<file path="src/rtl/uart_cmd_controller_pkg.sv">
// rtl/uart_cmd_controller_pkg.sv - opcode constants and one-hot state encoding for the UART command sequencer
package uart_cmd_pkg;

    localparam logic [7:0] OP_BRIGHT = 8'h4C;
    localparam logic [7:0] OP_ROW    = 8'h52;
    localparam logic [7:0] OP_SWAP   = 8'h46;

    typedef enum logic [3:0] {
        ST_IDLE       = 4'b0001,
        ST_GET_BRIGHT = 4'b0010,
        ST_GET_ROW    = 4'b0100,
        ST_GET_PIXELS = 4'b1000
    } state_t;

endpackage

</file>
<file path="src/rtl/uart_cmd_controller_if.sv">
// rtl/uart_cmd_controller_if.sv - receiver byte stream and frame-buffer/panel control bundle
interface uart_cmd_if #(
    parameter int ADDR_W = 13
);
    logic [7:0]        rx_data;
    logic              rx_valid;
    logic              rx_busy;
    logic              rx_enable;
    logic              ram_we;
    logic [ADDR_W-1:0] ram_addr;
    logic [7:0]        ram_data;
    logic [7:0]        brightness;
    logic              frame_select;
    logic              swap;
    logic              cmd_err;
    logic              busy;

    // master: the command controller; slave: receiver and panel side
    modport master (
        input  rx_data, rx_valid, rx_busy,
        output rx_enable, ram_we, ram_addr, ram_data, brightness,
               frame_select, swap, cmd_err, busy
    );

    modport slave (
        output rx_data, rx_valid, rx_busy,
        input  rx_enable, ram_we, ram_addr, ram_data, brightness,
               frame_select, swap, cmd_err, busy
    );
endinterface

</file>
<file path="src/rtl/uart_cmd_controller_timer.sv">
// rtl/uart_cmd_controller_timer.sv - inter-byte timeout counter with single-cycle expire pulse
module cmd_timeout_timer #(
    parameter int TIMEOUT_CYCLES = 4096,
    parameter int TIMEOUT_W      = 13
) (
    input  logic i_clk,
    input  logic reset,
    input  logic run,
    input  logic clear,
    output logic expire
);
    logic [TIMEOUT_W-1:0] cnt;

    // Fires on the idle cycle that would bring the count to TIMEOUT_CYCLES; a clear that cycle suppresses it
    assign expire = run && !clear && (cnt == TIMEOUT_W'(TIMEOUT_CYCLES - 1));

    always_ff @(posedge i_clk or posedge reset) begin
        if (reset) begin
            cnt <= '0;
        end else if (!run || clear || expire) begin
            cnt <= '0;
        end else begin
            cnt <= cnt + 1'b1;
        end
    end
endmodule

</file>
<file path="src/rtl/uart_cmd_controller.sv">
// rtl/uart_cmd_controller.sv - decodes receiver bytes into frame-buffer writes, brightness and frame swaps
module uart_cmd_controller
    import uart_cmd_pkg::*;
#(
    parameter int ROWS           = 32,
    parameter int ROW_BYTES      = 192,
    parameter int ADDR_W         = 13,
    parameter int TIMEOUT_CYCLES = 4096,
    parameter int TIMEOUT_W      = 13
) (
    input  logic       i_clk,
    input  logic       reset,
    uart_cmd_if.master bus
);
    localparam int COL_W = $clog2(ROW_BYTES);

    state_t            state_q, state_d;
    logic [COL_W-1:0]  col_q, col_d;
    logic [ADDR_W-1:0] base_q, base_d;
    logic              we_q, we_d;
    logic [ADDR_W-1:0] addr_q, addr_d;
    logic [7:0]        data_q, data_d;
    logic [7:0]        bright_q, bright_d;
    logic              fsel_q, fsel_d;
    logic              swap_q, swap_d;
    logic              err_q, err_d;
    logic              rx_en_q;
    logic              expire;

    cmd_timeout_timer #(
        .TIMEOUT_CYCLES(TIMEOUT_CYCLES),
        .TIMEOUT_W     (TIMEOUT_W)
    ) u_timer (
        .i_clk (i_clk),
        .reset (reset),
        .run   (state_q != ST_IDLE),
        .clear (bus.rx_valid || bus.rx_busy),
        .expire(expire)
    );

    always_ff @(posedge i_clk or posedge reset) begin
        if (reset) begin
            state_q  <= ST_IDLE;
            col_q    <= '0;
            base_q   <= '0;
            we_q     <= 1'b0;
            addr_q   <= '0;
            data_q   <= '0;
            bright_q <= 8'hFF;
            fsel_q   <= 1'b0;
            swap_q   <= 1'b0;
            err_q    <= 1'b0;
            rx_en_q  <= 1'b0;
        end else begin
            state_q  <= state_d;
            col_q    <= col_d;
            base_q   <= base_d;
            we_q     <= we_d;
            addr_q   <= addr_d;
            data_q   <= data_d;
            bright_q <= bright_d;
            fsel_q   <= fsel_d;
            swap_q   <= swap_d;
            err_q    <= err_d;
            rx_en_q  <= 1'b1;
        end
    end

    always_comb begin
        state_d  = state_q;
        col_d    = col_q;
        base_d   = base_q;
        we_d     = 1'b0;
        addr_d   = addr_q;
        data_d   = data_q;
        bright_d = bright_q;
        fsel_d   = fsel_q;
        swap_d   = 1'b0;
        err_d    = 1'b0;
        if (expire) begin
            state_d = ST_IDLE;
            err_d   = 1'b1;
        end else if (bus.rx_valid) begin
            unique case (state_q)
                ST_IDLE: begin
                    if (bus.rx_data == OP_BRIGHT) begin
                        state_d = ST_GET_BRIGHT;
                    end else if (bus.rx_data == OP_ROW) begin
                        state_d = ST_GET_ROW;
                    end else if (bus.rx_data == OP_SWAP) begin
                        fsel_d = !fsel_q;
                        swap_d = 1'b1;
                    end else begin
                        err_d = 1'b1;
                    end
                end
                ST_GET_BRIGHT: begin
                    bright_d = bus.rx_data;
                    state_d  = ST_IDLE;
                end
                ST_GET_ROW: begin
                    if (32'(bus.rx_data) < ROWS) begin
                        base_d  = ADDR_W'(bus.rx_data) * ADDR_W'(ROW_BYTES);
                        col_d   = '0;
                        state_d = ST_GET_PIXELS;
                    end else begin
                        err_d   = 1'b1;
                        state_d = ST_IDLE;
                    end
                end
                ST_GET_PIXELS: begin
                    we_d   = 1'b1;
                    addr_d = base_q + ADDR_W'(col_q);
                    data_d = bus.rx_data;
                    col_d  = col_q + 1'b1;
                    if (col_q == COL_W'(ROW_BYTES - 1)) begin
                        state_d = ST_IDLE;
                    end
                end
                default: state_d = ST_IDLE;
            endcase
        end
    end

    assign bus.rx_enable    = rx_en_q;
    assign bus.ram_we       = we_q;
    assign bus.ram_addr     = addr_q;
    assign bus.ram_data     = data_q;
    assign bus.brightness   = bright_q;
    assign bus.frame_select = fsel_q;
    assign bus.swap         = swap_q;
    assign bus.cmd_err      = err_q;
    assign bus.busy         = (state_q != ST_IDLE);
endmodule

</file>
<file path="src/flat_wrapper.sv">
// flat-port wrapper written by rule: the top's interface ports become plain ports
module uart_cmd_controller_flat import uart_cmd_pkg::*;
#(
    parameter int ROWS           = 32,
    parameter int ROW_BYTES      = 192,
    parameter int ADDR_W         = 13,
    parameter int TIMEOUT_CYCLES = 4096,
    parameter int TIMEOUT_W      = 13
)
  (i_clk, reset, bus_rx_data, bus_rx_valid, bus_rx_busy, bus_rx_enable, bus_ram_we, bus_ram_addr, bus_ram_data, bus_brightness, bus_frame_select, bus_swap, bus_cmd_err, bus_busy);
  uart_cmd_if #(.ADDR_W(ADDR_W)) bus_i ();
  input  logic i_clk;
  input  logic reset;
  input wire logic [$bits(bus_i.rx_data)-1:0] bus_rx_data;
  input wire logic [$bits(bus_i.rx_valid)-1:0] bus_rx_valid;
  input wire logic [$bits(bus_i.rx_busy)-1:0] bus_rx_busy;
  output wire logic [$bits(bus_i.rx_enable)-1:0] bus_rx_enable;
  output wire logic [$bits(bus_i.ram_we)-1:0] bus_ram_we;
  output wire logic [$bits(bus_i.ram_addr)-1:0] bus_ram_addr;
  output wire logic [$bits(bus_i.ram_data)-1:0] bus_ram_data;
  output wire logic [$bits(bus_i.brightness)-1:0] bus_brightness;
  output wire logic [$bits(bus_i.frame_select)-1:0] bus_frame_select;
  output wire logic [$bits(bus_i.swap)-1:0] bus_swap;
  output wire logic [$bits(bus_i.cmd_err)-1:0] bus_cmd_err;
  output wire logic [$bits(bus_i.busy)-1:0] bus_busy;
  assign bus_i.rx_data = bus_rx_data;
  assign bus_i.rx_valid = bus_rx_valid;
  assign bus_i.rx_busy = bus_rx_busy;
  assign bus_rx_enable = bus_i.rx_enable;
  assign bus_ram_we = bus_i.ram_we;
  assign bus_ram_addr = bus_i.ram_addr;
  assign bus_ram_data = bus_i.ram_data;
  assign bus_brightness = bus_i.brightness;
  assign bus_frame_select = bus_i.frame_select;
  assign bus_swap = bus_i.swap;
  assign bus_cmd_err = bus_i.cmd_err;
  assign bus_busy = bus_i.busy;
  uart_cmd_controller #(.ROWS(ROWS), .ROW_BYTES(ROW_BYTES), .ADDR_W(ADDR_W), .TIMEOUT_CYCLES(TIMEOUT_CYCLES), .TIMEOUT_W(TIMEOUT_W)) u_core (.i_clk(i_clk), .reset(reset), .bus(bus_i));
endmodule
</file>
<file path="config.mk">
export PLATFORM = asap7
export DESIGN_NAME = uart_cmd_controller_flat
export DESIGN_NICKNAME = d
export VERILOG_FILES = /design/src/rtl/uart_cmd_controller_pkg.sv /design/src/rtl/uart_cmd_controller_if.sv /design/src/rtl/uart_cmd_controller_timer.sv /design/src/rtl/uart_cmd_controller.sv /design/src/flat_wrapper.sv
export SDC_FILE = /design/constraint.sdc
export NUM_CORES = 1
export LEC_CHECK = 0
export BUFFER_PORTS_ARGS = -buffer_cell BUFx3_ASAP7_75t_R
export CAP_MARGIN = 15
export CORE_MARGIN = 1.5
export CORE_UTILIZATION = 53
export CORNER = WC
export CTS_CLUSTER_DIAMETER = 15
export DETAILED_ROUTE_END_ITERATION = 10
export PLACE_DENSITY = 0.77
export SLEW_MARGIN = 20
export SYNTH_ARGS = -nofsm -noshare
export SYNTH_HDL_FRONTEND = slang
export SYNTH_SLANG_ARGS = --single-unit
export TNS_END_PERCENT = 30
</file>
<file path="constraint.sdc">
# times in ps, capacitances in fF
create_clock -name i_clk -period 530 [get_ports i_clk]
set_input_delay 106 -clock i_clk [delete_from_list [all_inputs] [get_ports i_clk]]
set_output_delay 106 -clock i_clk [all_outputs]
set_load 2 [all_outputs]
</file>
# ---- After elaboration in Yosys (flattened, before gate mapping)
# Cells that the tools add are included.
dict set report word_totals {
  register_bits 66
  inputBits 12
  word_cells 75
}
dict set report classes {
  mux 26
  mul 1
  n_eq_ne 13
  n_bitwise 3
  reduce_logical 16
  n_addsub 3
  n_lt_le_gt_ge 1
}
# cell n
set op_table {}
lappend op_table {{equality test 8 x 7 -> 1 bit, second input constant} 3}
lappend op_table {{two-way mux 4 bit} 6}
lappend op_table {{case mux 8 bit (2 select lines)} 1}
lappend op_table {{two-way mux 1 bit} 15}
lappend op_table {{adder 13 x 1 -> 13 bit, second input constant} 1}
lappend op_table {{adder 13 x 8 -> 13 bit} 1}
lappend op_table {{equality test 13 x 12 -> 1 bit, second input constant} 1}
lappend op_table {{two-way mux 13 bit} 1}
lappend op_table {{case mux 4 bit (3 select lines)} 1}
lappend op_table {{AND reduction 3 bit} 3}
lappend op_table {{adder 8 x 1 -> 8 bit, second input constant} 1}
lappend op_table {{equality test 8 bit, second input constant} 1}
lappend op_table {{< comparator 8 x 6 -> 1 bit, second input constant} 1}
lappend op_table {{multiplier 8 x 2 -> 7 bit, second input constant} 1}
lappend op_table {{two-way mux 8 bit} 1}
lappend op_table {{AND reduction 4 bit} 2}
lappend op_table {{AND reduction 6 bit} 1}
lappend op_table {{equality test 4 x 1 -> 1 bit, second input constant} 1}
lappend op_table {{equality test 4 x 2 -> 1 bit, second input constant} 1}
lappend op_table {{equality test 4 x 3 -> 1 bit, second input constant} 1}
lappend op_table {{equality test 4 bit, second input constant} 1}
lappend op_table {{!= test 4 x 1 -> 1 bit, second input constant} 1}
lappend op_table {{!= test 4 x 2 -> 1 bit, second input constant} 1}
lappend op_table {{nonzero test 2 bit} 2}
lappend op_table {{other kinds (7)} 14}

# ---- Logic depth before layout (Yosys ltp)
# Gate-level depths: netlist (run 1).
dict set report depth {
  word_depth 7
  ltp_mapped 8
  depth_no_buf 7
}

# ---- By module
# From an unflattened synthesis (run 1), not the netlist that was laid out.
dict set report unflattened {
  cells_unflattened 363
  area_unflattened_um2 52.488
}
# module cells_per_inst area_each_um2 seq_area_each_um2 n_inst
set modules_own_cells {}
lappend modules_own_cells {uart_cmd_controller 290 40.809 20.091 1}
lappend modules_own_cells {cmd_timeout_timer 73 11.679 4.928 1}

# ---- Worst setup path after synthesis (run 1)
# No wires, ideal clock.
dict set report synth_path {
  kind {reg-to-reg}
  start {register u_core.u_timer.cnt[0]}
  end {register u_core.state_q[3]}
  n_path_buf 1
  setup_ps 10.9
  t_arrival_ps 508.6
  slack_ps 10.5
  path_stages_with_launch 7
  path_cell_list {DFFASRHQNx1 OR5x1 OR4x1 OR5x1 AO22x2 AO32x1 BUFx3}
}
dict set report synth_between {
  elab_chain_cells 4
  elab_cells_between_ends 7
}
# item line_no
set synth_lines {}
lappend synth_lines {{start: declaration} uart_cmd_controller_timer.sv:12} ;# logic [TIMEOUT_W-1:0] cnt;
lappend synth_lines {{start signal: assignment} uart_cmd_controller_timer.sv:23} ;# cnt <= cnt + 1'b1;
lappend synth_lines {{equality test 13 x 12 -> 1 bit *} uart_cmd_controller_timer.sv:15} ;# assign expire = run && !clear && (cnt == TIMEOUT_W'(TIMEOUT_CYCLES - 1));
lappend synth_lines {{logical AND 1 bit *} uart_cmd_controller_timer.sv:15}
lappend synth_lines {{!= test 4 x 2 -> 1 bit (no source line) (tied with other cells)} --}
lappend synth_lines {{AND reduction 3 bit (no source line)} --}
lappend synth_lines {{end signal: assignment} uart_cmd_controller.sv:55} ;# state_q <= state_d;
lappend synth_lines {{end: declaration} uart_cmd_controller.sv:17} ;# state_t state_q, state_d;
# Mark *: on every way between the ends. The rest lies on a longest branch, timed or not.
# A chain may end at the register's enable or synchronous reset.

# ---- Worst setup path after layout (run 1)
dict set report layout_path {
  start {register u_core.state_q[0]}
  end {output bus_busy}
}
dict set report layout_between {
  elab_chain_cells 1
}
# item line_no
set layout_lines {}
lappend layout_lines {{!= test 4 x 1 -> 1 bit} uart_cmd_controller.sv:133} ;# assign bus.busy = (state_q != ST_IDLE);
lappend layout_lines {{end: declaration} flat_wrapper.sv:25} ;# output wire logic [$bits(bus_i.busy)-1:0] bus_busy;
# No other way between the ends.

==> impl_metrics.toml, run 1 <==
[layout]
multi_input_area_um2 = 20.16
antenna_cells = 0
seq_area_um2 = 25.02
area_delta_synth_final_pct = 20.68
fin_util_pct = 65.28
finalInstanceArea_um2 = 59.30
fillers = 492
final_layout_size_suffix_gt1_share_pct = 31.89
fin_nets = 469

[clock_network]
cts_tree = "done"
postCtsHoldBufs = 0
cts_num_sinks = 66
htreeDepth = 3
clk_latency_ps = 97
cts-root-buf = "BUFx2"
cts_buffers = 9
cts_buffer_depth = 2
cts_resized = 0
clk_pin_slew_ps = 54
cts_setup_buffers = 0

[worst_setup_path]
crit_required_ps = 424
crit_path_end_kind = "primary output"
reg2regPathDepth = 5
path_cells = "INVx1, AND4x1, INVx1, BUFx3"
crit_slowest_cell = "DFFASRHQNx1"
crit_type = "reg -> out"
start_kind = "register"
path_buf_inv = 3
cp.depth = 4
cp.arrival_ps = 396
cpPeakStageDelay_ps = 130
cp_max_fo = 5
critical_path.top_delay_family = "flip-flops"
crit_top_cell = "INVx1"

[flow_run]
cap_violations = 0

[run_status]
status = "finished, final reports clean"

[power]
power_mw = 0.3952
power_density_nw_per_um2 = 6665
cellLeakagePower_nw = 571.8
ir_drop_v = 0.002419

[placement]
place.port_buffers = 46
routabilityCongestion = 0.5416
placed_area_um2 = 57.77
place_hpwl_um = 634.9
place_ws_ps = 45.03

[global_routing]
grt_overflow = 0
grt_pass1_vias = 3055
grt_max_degree = 40
grt_pass1_wl_um = 1417
grt_usage_pct = 6.632

[logic_synthesis]
async_flop_share_pct = 100.0
yosysTopAreaCell = "DFFASRHQNx1"
yosys-top-cells-area = "DFFASRHQNx1 51%, OA21x2 6.9%, NAND2x1 6.8%"
ys_seq_elements = 66
synth_area_um2 = 49.14
synthesis.instances = 338
synth_top_area_share_pct = 50.92
synth_ff_type = "DFFASRHQNx1"
yosysUniqueCellTypes = 32
synth_warnings = 1
synth-seq-area-share_pct = 50.92
avgSynthCellArea_um2 = 0.1454
yosysMostFrequentCell = "DFFASRHQNx1"
synth_commonest_cells = "66 x DFFASRHQNx1, 57 x INVx1, 38 x NAND2x1"

[routing]
vias_per_cell = 6.232
drt-initial-drc-count = 46
final_antenna_net_count = 0
drt_wl_total_um = 835
drtPass1Iterations = 2
wl_per_cell_um = 1.573
drc = 0
routed-via-count = 3309

[sta]
slew_headroom_pct = 32.09
max_freq_mhz = 1991
period_needed_ps = 502.2
setup_violations = 0
hold_violations = 0
worst_pin_slew_ps = 217.3
fin_tns_setup_ps = 0
finalClockSkew_ps = 9.170
fin_ws_ps = 27.76
period_share_pct = 94.76
final-max-slew-violation-count = 0
rsz0062_at_grt = "false"

[floorplan]
rows = 35
die_area_um2 = 159.5
core_um2 = 90.83
dieHeight_um = 12.63
die_w_um = 12.63
initial_core_util_pct = 54.09
ioPinCount = 47

[min_path]
hp-class = "in -> async"
==> power breakdown <==
part           switching, mW  internal, mW  leakage (nW)  total, mW
Combinational         0.0727        0.0819           391      0.155
Clock                 0.0416        0.0330          24.2     0.0746
Sequential            0.0209         0.145           156      0.166
==> final cells by class <==
| cell class | count | area share [%] |
|---|---|---|
| timing repair buffer | 60 | 8.557 |
| tap | 70 | 3.442 |
| clock inverter | 3 | 0.4180 |
| inverter | 57 | 4.278 |
| sequential | 66 | 42.19 |
| clock buffer | 13 | 2.164 |
| tie | 67 | 4.942 |
| multi-input combinational | 195 | 34.01 |
==> through the flow <==
| stage | hold slack (ps) | instances |
|---|---|---|
| floorplan | 80.73 | 404 |
| global placement | 84.77 | 515 |
| detailed placement | 86.00 | 515 |
| CTS | 38.80 | 531 |
| global route | 31.36 | 531 |
| finish | 37.78 | 531 |
==> state kept, by name, summed over array words and instances, names as in the netlist <==
signal / flops
u_core.base_q: 7
u_core.bus.brightness: 8
u_core.bus.cmd_err: 1
u_core.bus.frame_select: 1
u_core.bus.ram_addr: 13
u_core.bus.ram_data: 8
u_core.bus.ram_we: 1
u_core.bus.rx_enable: 1
u_core.bus.swap: 1
u_core.col_q: 8
u_core.state_q: 4
u_core.u_timer.cnt: 13
==> kinds of logic (layout without fill, tap and decap cells) <==
family          count (synthesis)  count (layout)  share of synthesized area [%]
xor+xnor                       13              13                          4.243
other cells                     1              67                        0.08902
compound gates                 67              67                          14.96
fa+ha+maj                       1               1                         0.4154
buf+inv                        76             133                          7.953
simple gates                  114             114                          21.42
flops                          66              66                          50.92
==> path summary, 6_finish.rpt <==
check / startpoint / to / slack [ps]
setup / recovery: u_core.state_q[0] / bus_busy / 28
hold / removal: reset / u_core.bus.ram_addr[6] / 38
max in group asynchronous: reset / u_core.base_q[10] / 343
hold reg to reg: u_core.bus.ram_addr[0] / u_core.bus.ram_addr[0] / 84
min in group i_clk: bus_rx_data[6] / u_core.bus.brightness[6] / 38
setup reg to reg: u_core.u_timer.cnt[2] / u_core.state_q[2] / 37
==> cells in the final DEF, fill, tap and decap left out, types with 3 or more instances in the layout <==
cell type,instances
AND2x2,12
AND3x1,14
AND4x1,4
AO21x1,10
AO32x1,3
AOI21x1,6
BUFx2,22
BUFx3,48
DFFASRHQNx1,66
INVx1,55
NAND2x1,38
NOR2x1,6
OA21x2,33
OAI21x1,7
OR2x2,7
OR3x1,15
OR4x1,8
OR5x1,7
TIEHIx1,67
XNOR2x2,8
XOR2x2,5
==> layer usage <==
layer,track usage [%],wire length [um],up-vias
M7,0,0,-
M6,0,0,0
M5,1.945,25,0
M4,2.726,83,40
M3,13.12,409,199
M2,14.73,316,1801
M1,-,-,1269
No activity file was read; power rests on OpenSTA's default activity.
==> run 2: changes to the inputs <==
--- a/config.mk
+++ b/config.mk
@@ -8,13 +8,14 @@
 export BUFFER_PORTS_ARGS = -buffer_cell BUFx3_ASAP7_75t_R
 export CAP_MARGIN = 15
 export CORE_MARGIN = 1.5
-export CORE_UTILIZATION = 53
+export CORE_UTILIZATION = 50
 export CORNER = WC
-export CTS_CLUSTER_DIAMETER = 15
 export DETAILED_ROUTE_END_ITERATION = 10
-export PLACE_DENSITY = 0.77
+export PLACE_DENSITY = 0.73
 export SLEW_MARGIN = 20
 export SYNTH_ARGS = -nofsm -noshare
 export SYNTH_HDL_FRONTEND = slang
+export SYNTH_HIERARCHICAL = 1
+export SYNTH_MINIMUM_KEEP_SIZE = 0
 export SYNTH_SLANG_ARGS = --single-unit
 export TNS_END_PERCENT = 30
==> run 2 against run 1 <==
Final area rose by 8.2%; critical path depth grew 6; clock-buffer cell count up 3; synthesized area increased by 6.8%; power grew 9.4%; clock power up 6.8%; maximum frequency fell by 2.3%.
==> impl_metrics.toml, run 2 <==
[routing]
routed-via-count = 3687
final_antenna_net_count = 0
drc = 0
vias_per_cell = 6.423
drt-initial-drc-count = 117
drt_wl_total_um = 1030
drtPass1Iterations = 4
wl_per_cell_um = 1.794

[floorplan]
ioPinCount = 47
rows = 37
initial_core_util_pct = 51.48
die_area_um2 = 175.4
die_w_um = 13.25
dieHeight_um = 13.25
core_um2 = 102.0

[sta]
period_needed_ps = 514.1
worst_pin_slew_ps = 189.2
fin_tns_setup_ps = 0
hold_violations = 0
whs_ps = 43.93
fin_ws_ps = 15.95
period_share_pct = 96.99
setup_violations = 0
finalClockSkew_ps = 9.425
final-max-slew-violation-count = 0
max_freq_mhz = 1945
slew_headroom_pct = 40.88

[min_path]
hp-class = "in -> async"

[worst_setup_path]
path_cells = "OR4x1, NOR2x1, AND3x4, INVx4, AND2x2, NAND2x2, INVx2, BUFx3, NAND2x1, OA21x2"
crit_required_ps = 596
start_kind = "register"
path_buf_inv = 3
crit_path_end_kind = "register"
cpPeakStageDelay_ps = 111
critical_path.top_delay_family = "simple AND/OR/NAND/NOR gates"
cp.arrival_ps = 580
crit_type = "reg -> reg"
cp_max_fo = 12
crit_slowest_cell = "DFFASRHQNx1"

[global_routing]
grt_max_degree = 39
grt_overflow = 0
grt_pass1_wl_um = 1698
top_usage_layer = "M2"
use_m4_pct = 2.898
grt_pass1_vias = 3458
globalRoutem2Util_pct = 16.81
grt_usage_pct = 7.313
grt_use_m3_pct = 14.26

[logic_synthesis]
yosys-top-cells-area = "DFFASRHQNx1 48%, OA21x2 6.4%, INVx1 5.1%"
synth_warnings = 34
synthesis.instances = 363
synth_ff_type = "DFFASRHQNx1"
yosysTopAreaCell = "DFFASRHQNx1"
synth_fa_ha_area_share_pct = 0.3889
ys_seq_elements = 66
avgSynthCellArea_um2 = 0.1446
synth_top_area_share_pct = 47.67
synth-simple-area-share_pct = 18.50
yosysMostFrequentCell = "DFFASRHQNx1"
synth_commonest_cells = "66 x DFFASRHQNx1, 61 x INVx1, 33 x OA21x2"
yosys.area_share.xor_xnor_pct = 3.361
yosysUniqueCellTypes = 33
async_flop_share_pct = 100.0
synth_comb_area_leader = "compound AO/OA/AOI/OAI gates"
synth_compound_area_share_pct = 20.53
synth_area_um2 = 52.49
synth-seq-area-share_pct = 47.67

[layout]
final_common_cell = "TIEHIx1"
layout_common_cells = "67 x TIEHIx1, 66 x DFFASRHQNx1, 56 x INVx1"
final_layout_size_suffix_gt1_share_pct = 36.00
final_cells = 574
fillers = 577
fin_nets = 508
fin_util_pct = 62.95
finalInstanceArea_um2 = 64.18
area_delta_synth_final_pct = 22.28
antenna_cells = 0

[placement]
routabilityCongestion = 0.5587
dp.cells = 555
place.port_buffers = 46
place_ws_ps = 5.762
placed_area_um2 = 62.13
place_hpwl_um = 755.9

[clock_network]
postCtsHoldBufs = 0
clk_pin_slew_ps = 50
cts_num_sinks = 66
clk_latency_ps = 95
cts-root-buf = "BUFx2"
cts_buffers = 9
cts_buffer_depth = 2
htreeDepth = 3
cts_tree = "done"

[run_status]
status = "finished, final reports clean"

[power]
ir_drop_v = 0.002708
power_mw = 0.4324
cellLeakagePower_nw = 618.7
power_density_nw_per_um2 = 6738

[flow_run]
cap_violations = 0
run 2: path summary, 6_finish.rpt:
kind | start | to | slack (ps) | cells after the start
setup / recovery | u_core/u_timer/cnt[10] | u_core/bus.ram_addr[3] | 16 | 10
hold / removal | reset | u_core/bus.ram_addr[8] | 44 | 2
setup reg to reg | u_core/u_timer/cnt[10] | u_core/bus.ram_addr[3] | 16 | 10
hold reg to reg | u_core/bus.ram_addr[0] | u_core/bus.ram_addr[0] | 83 | 1
max in group asynchronous | reset | u_core/col_q[0] | 326 | 3
min in group i_clk | bus_rx_data[4] | u_core/bus.brightness[4] | 45 | 2
run 2: final cells by class:
| class | instances | area [um^2] | area share [%] |
|---|---|---|---|
| multi-input cells | 211 | 22.95 | 35.76 |
| tie cells | 67 | 2.931 | 4.566 |
| repair buffers | 79 | 6.663 | 10.38 |
| clock buffers | 16 | 1.662 | 2.590 |
| well taps | 74 | 2.158 | 3.362 |
| flip-flops and latches | 66 | 25.02 | 38.98 |
| inverters | 61 | 2.799 | 4.362 |
run 2: cells by family after synthesis:
| logic type | after synthesis |
|---|---|
| compound gates | 94 |
| xor+xnor | 11 |
| fa+ha+maj | 1 |
| buf+inv | 84 |
| flops | 66 |
| other cells | 2 |
| simple gates | 105 |
run 2: repair_timing:
item                       in CTS  in global routing
resized for setup               1                  6
pin swaps                       0                  3
cloned                          0                  1
setup buffers                   0                  2
setup endpoints to repair       1                 14
run 2: metal layers:
metal / vias to the layer above / wire [um]
M1: 1409 / -
M5: 0 / 21
M3: 207 / 507
M4: 32 / 97
M7: - / 0
M6: 0 / 0
M2: 2039 / 404
run 2: power by group:
group | switching [mW] | leakage [nW] | internal, mW
Sequential | 0.0255 | 158 | 0.154
Clock | 0.0387 | 27.3 | 0.0410
Combinational | 0.0818 | 433 | 0.0907
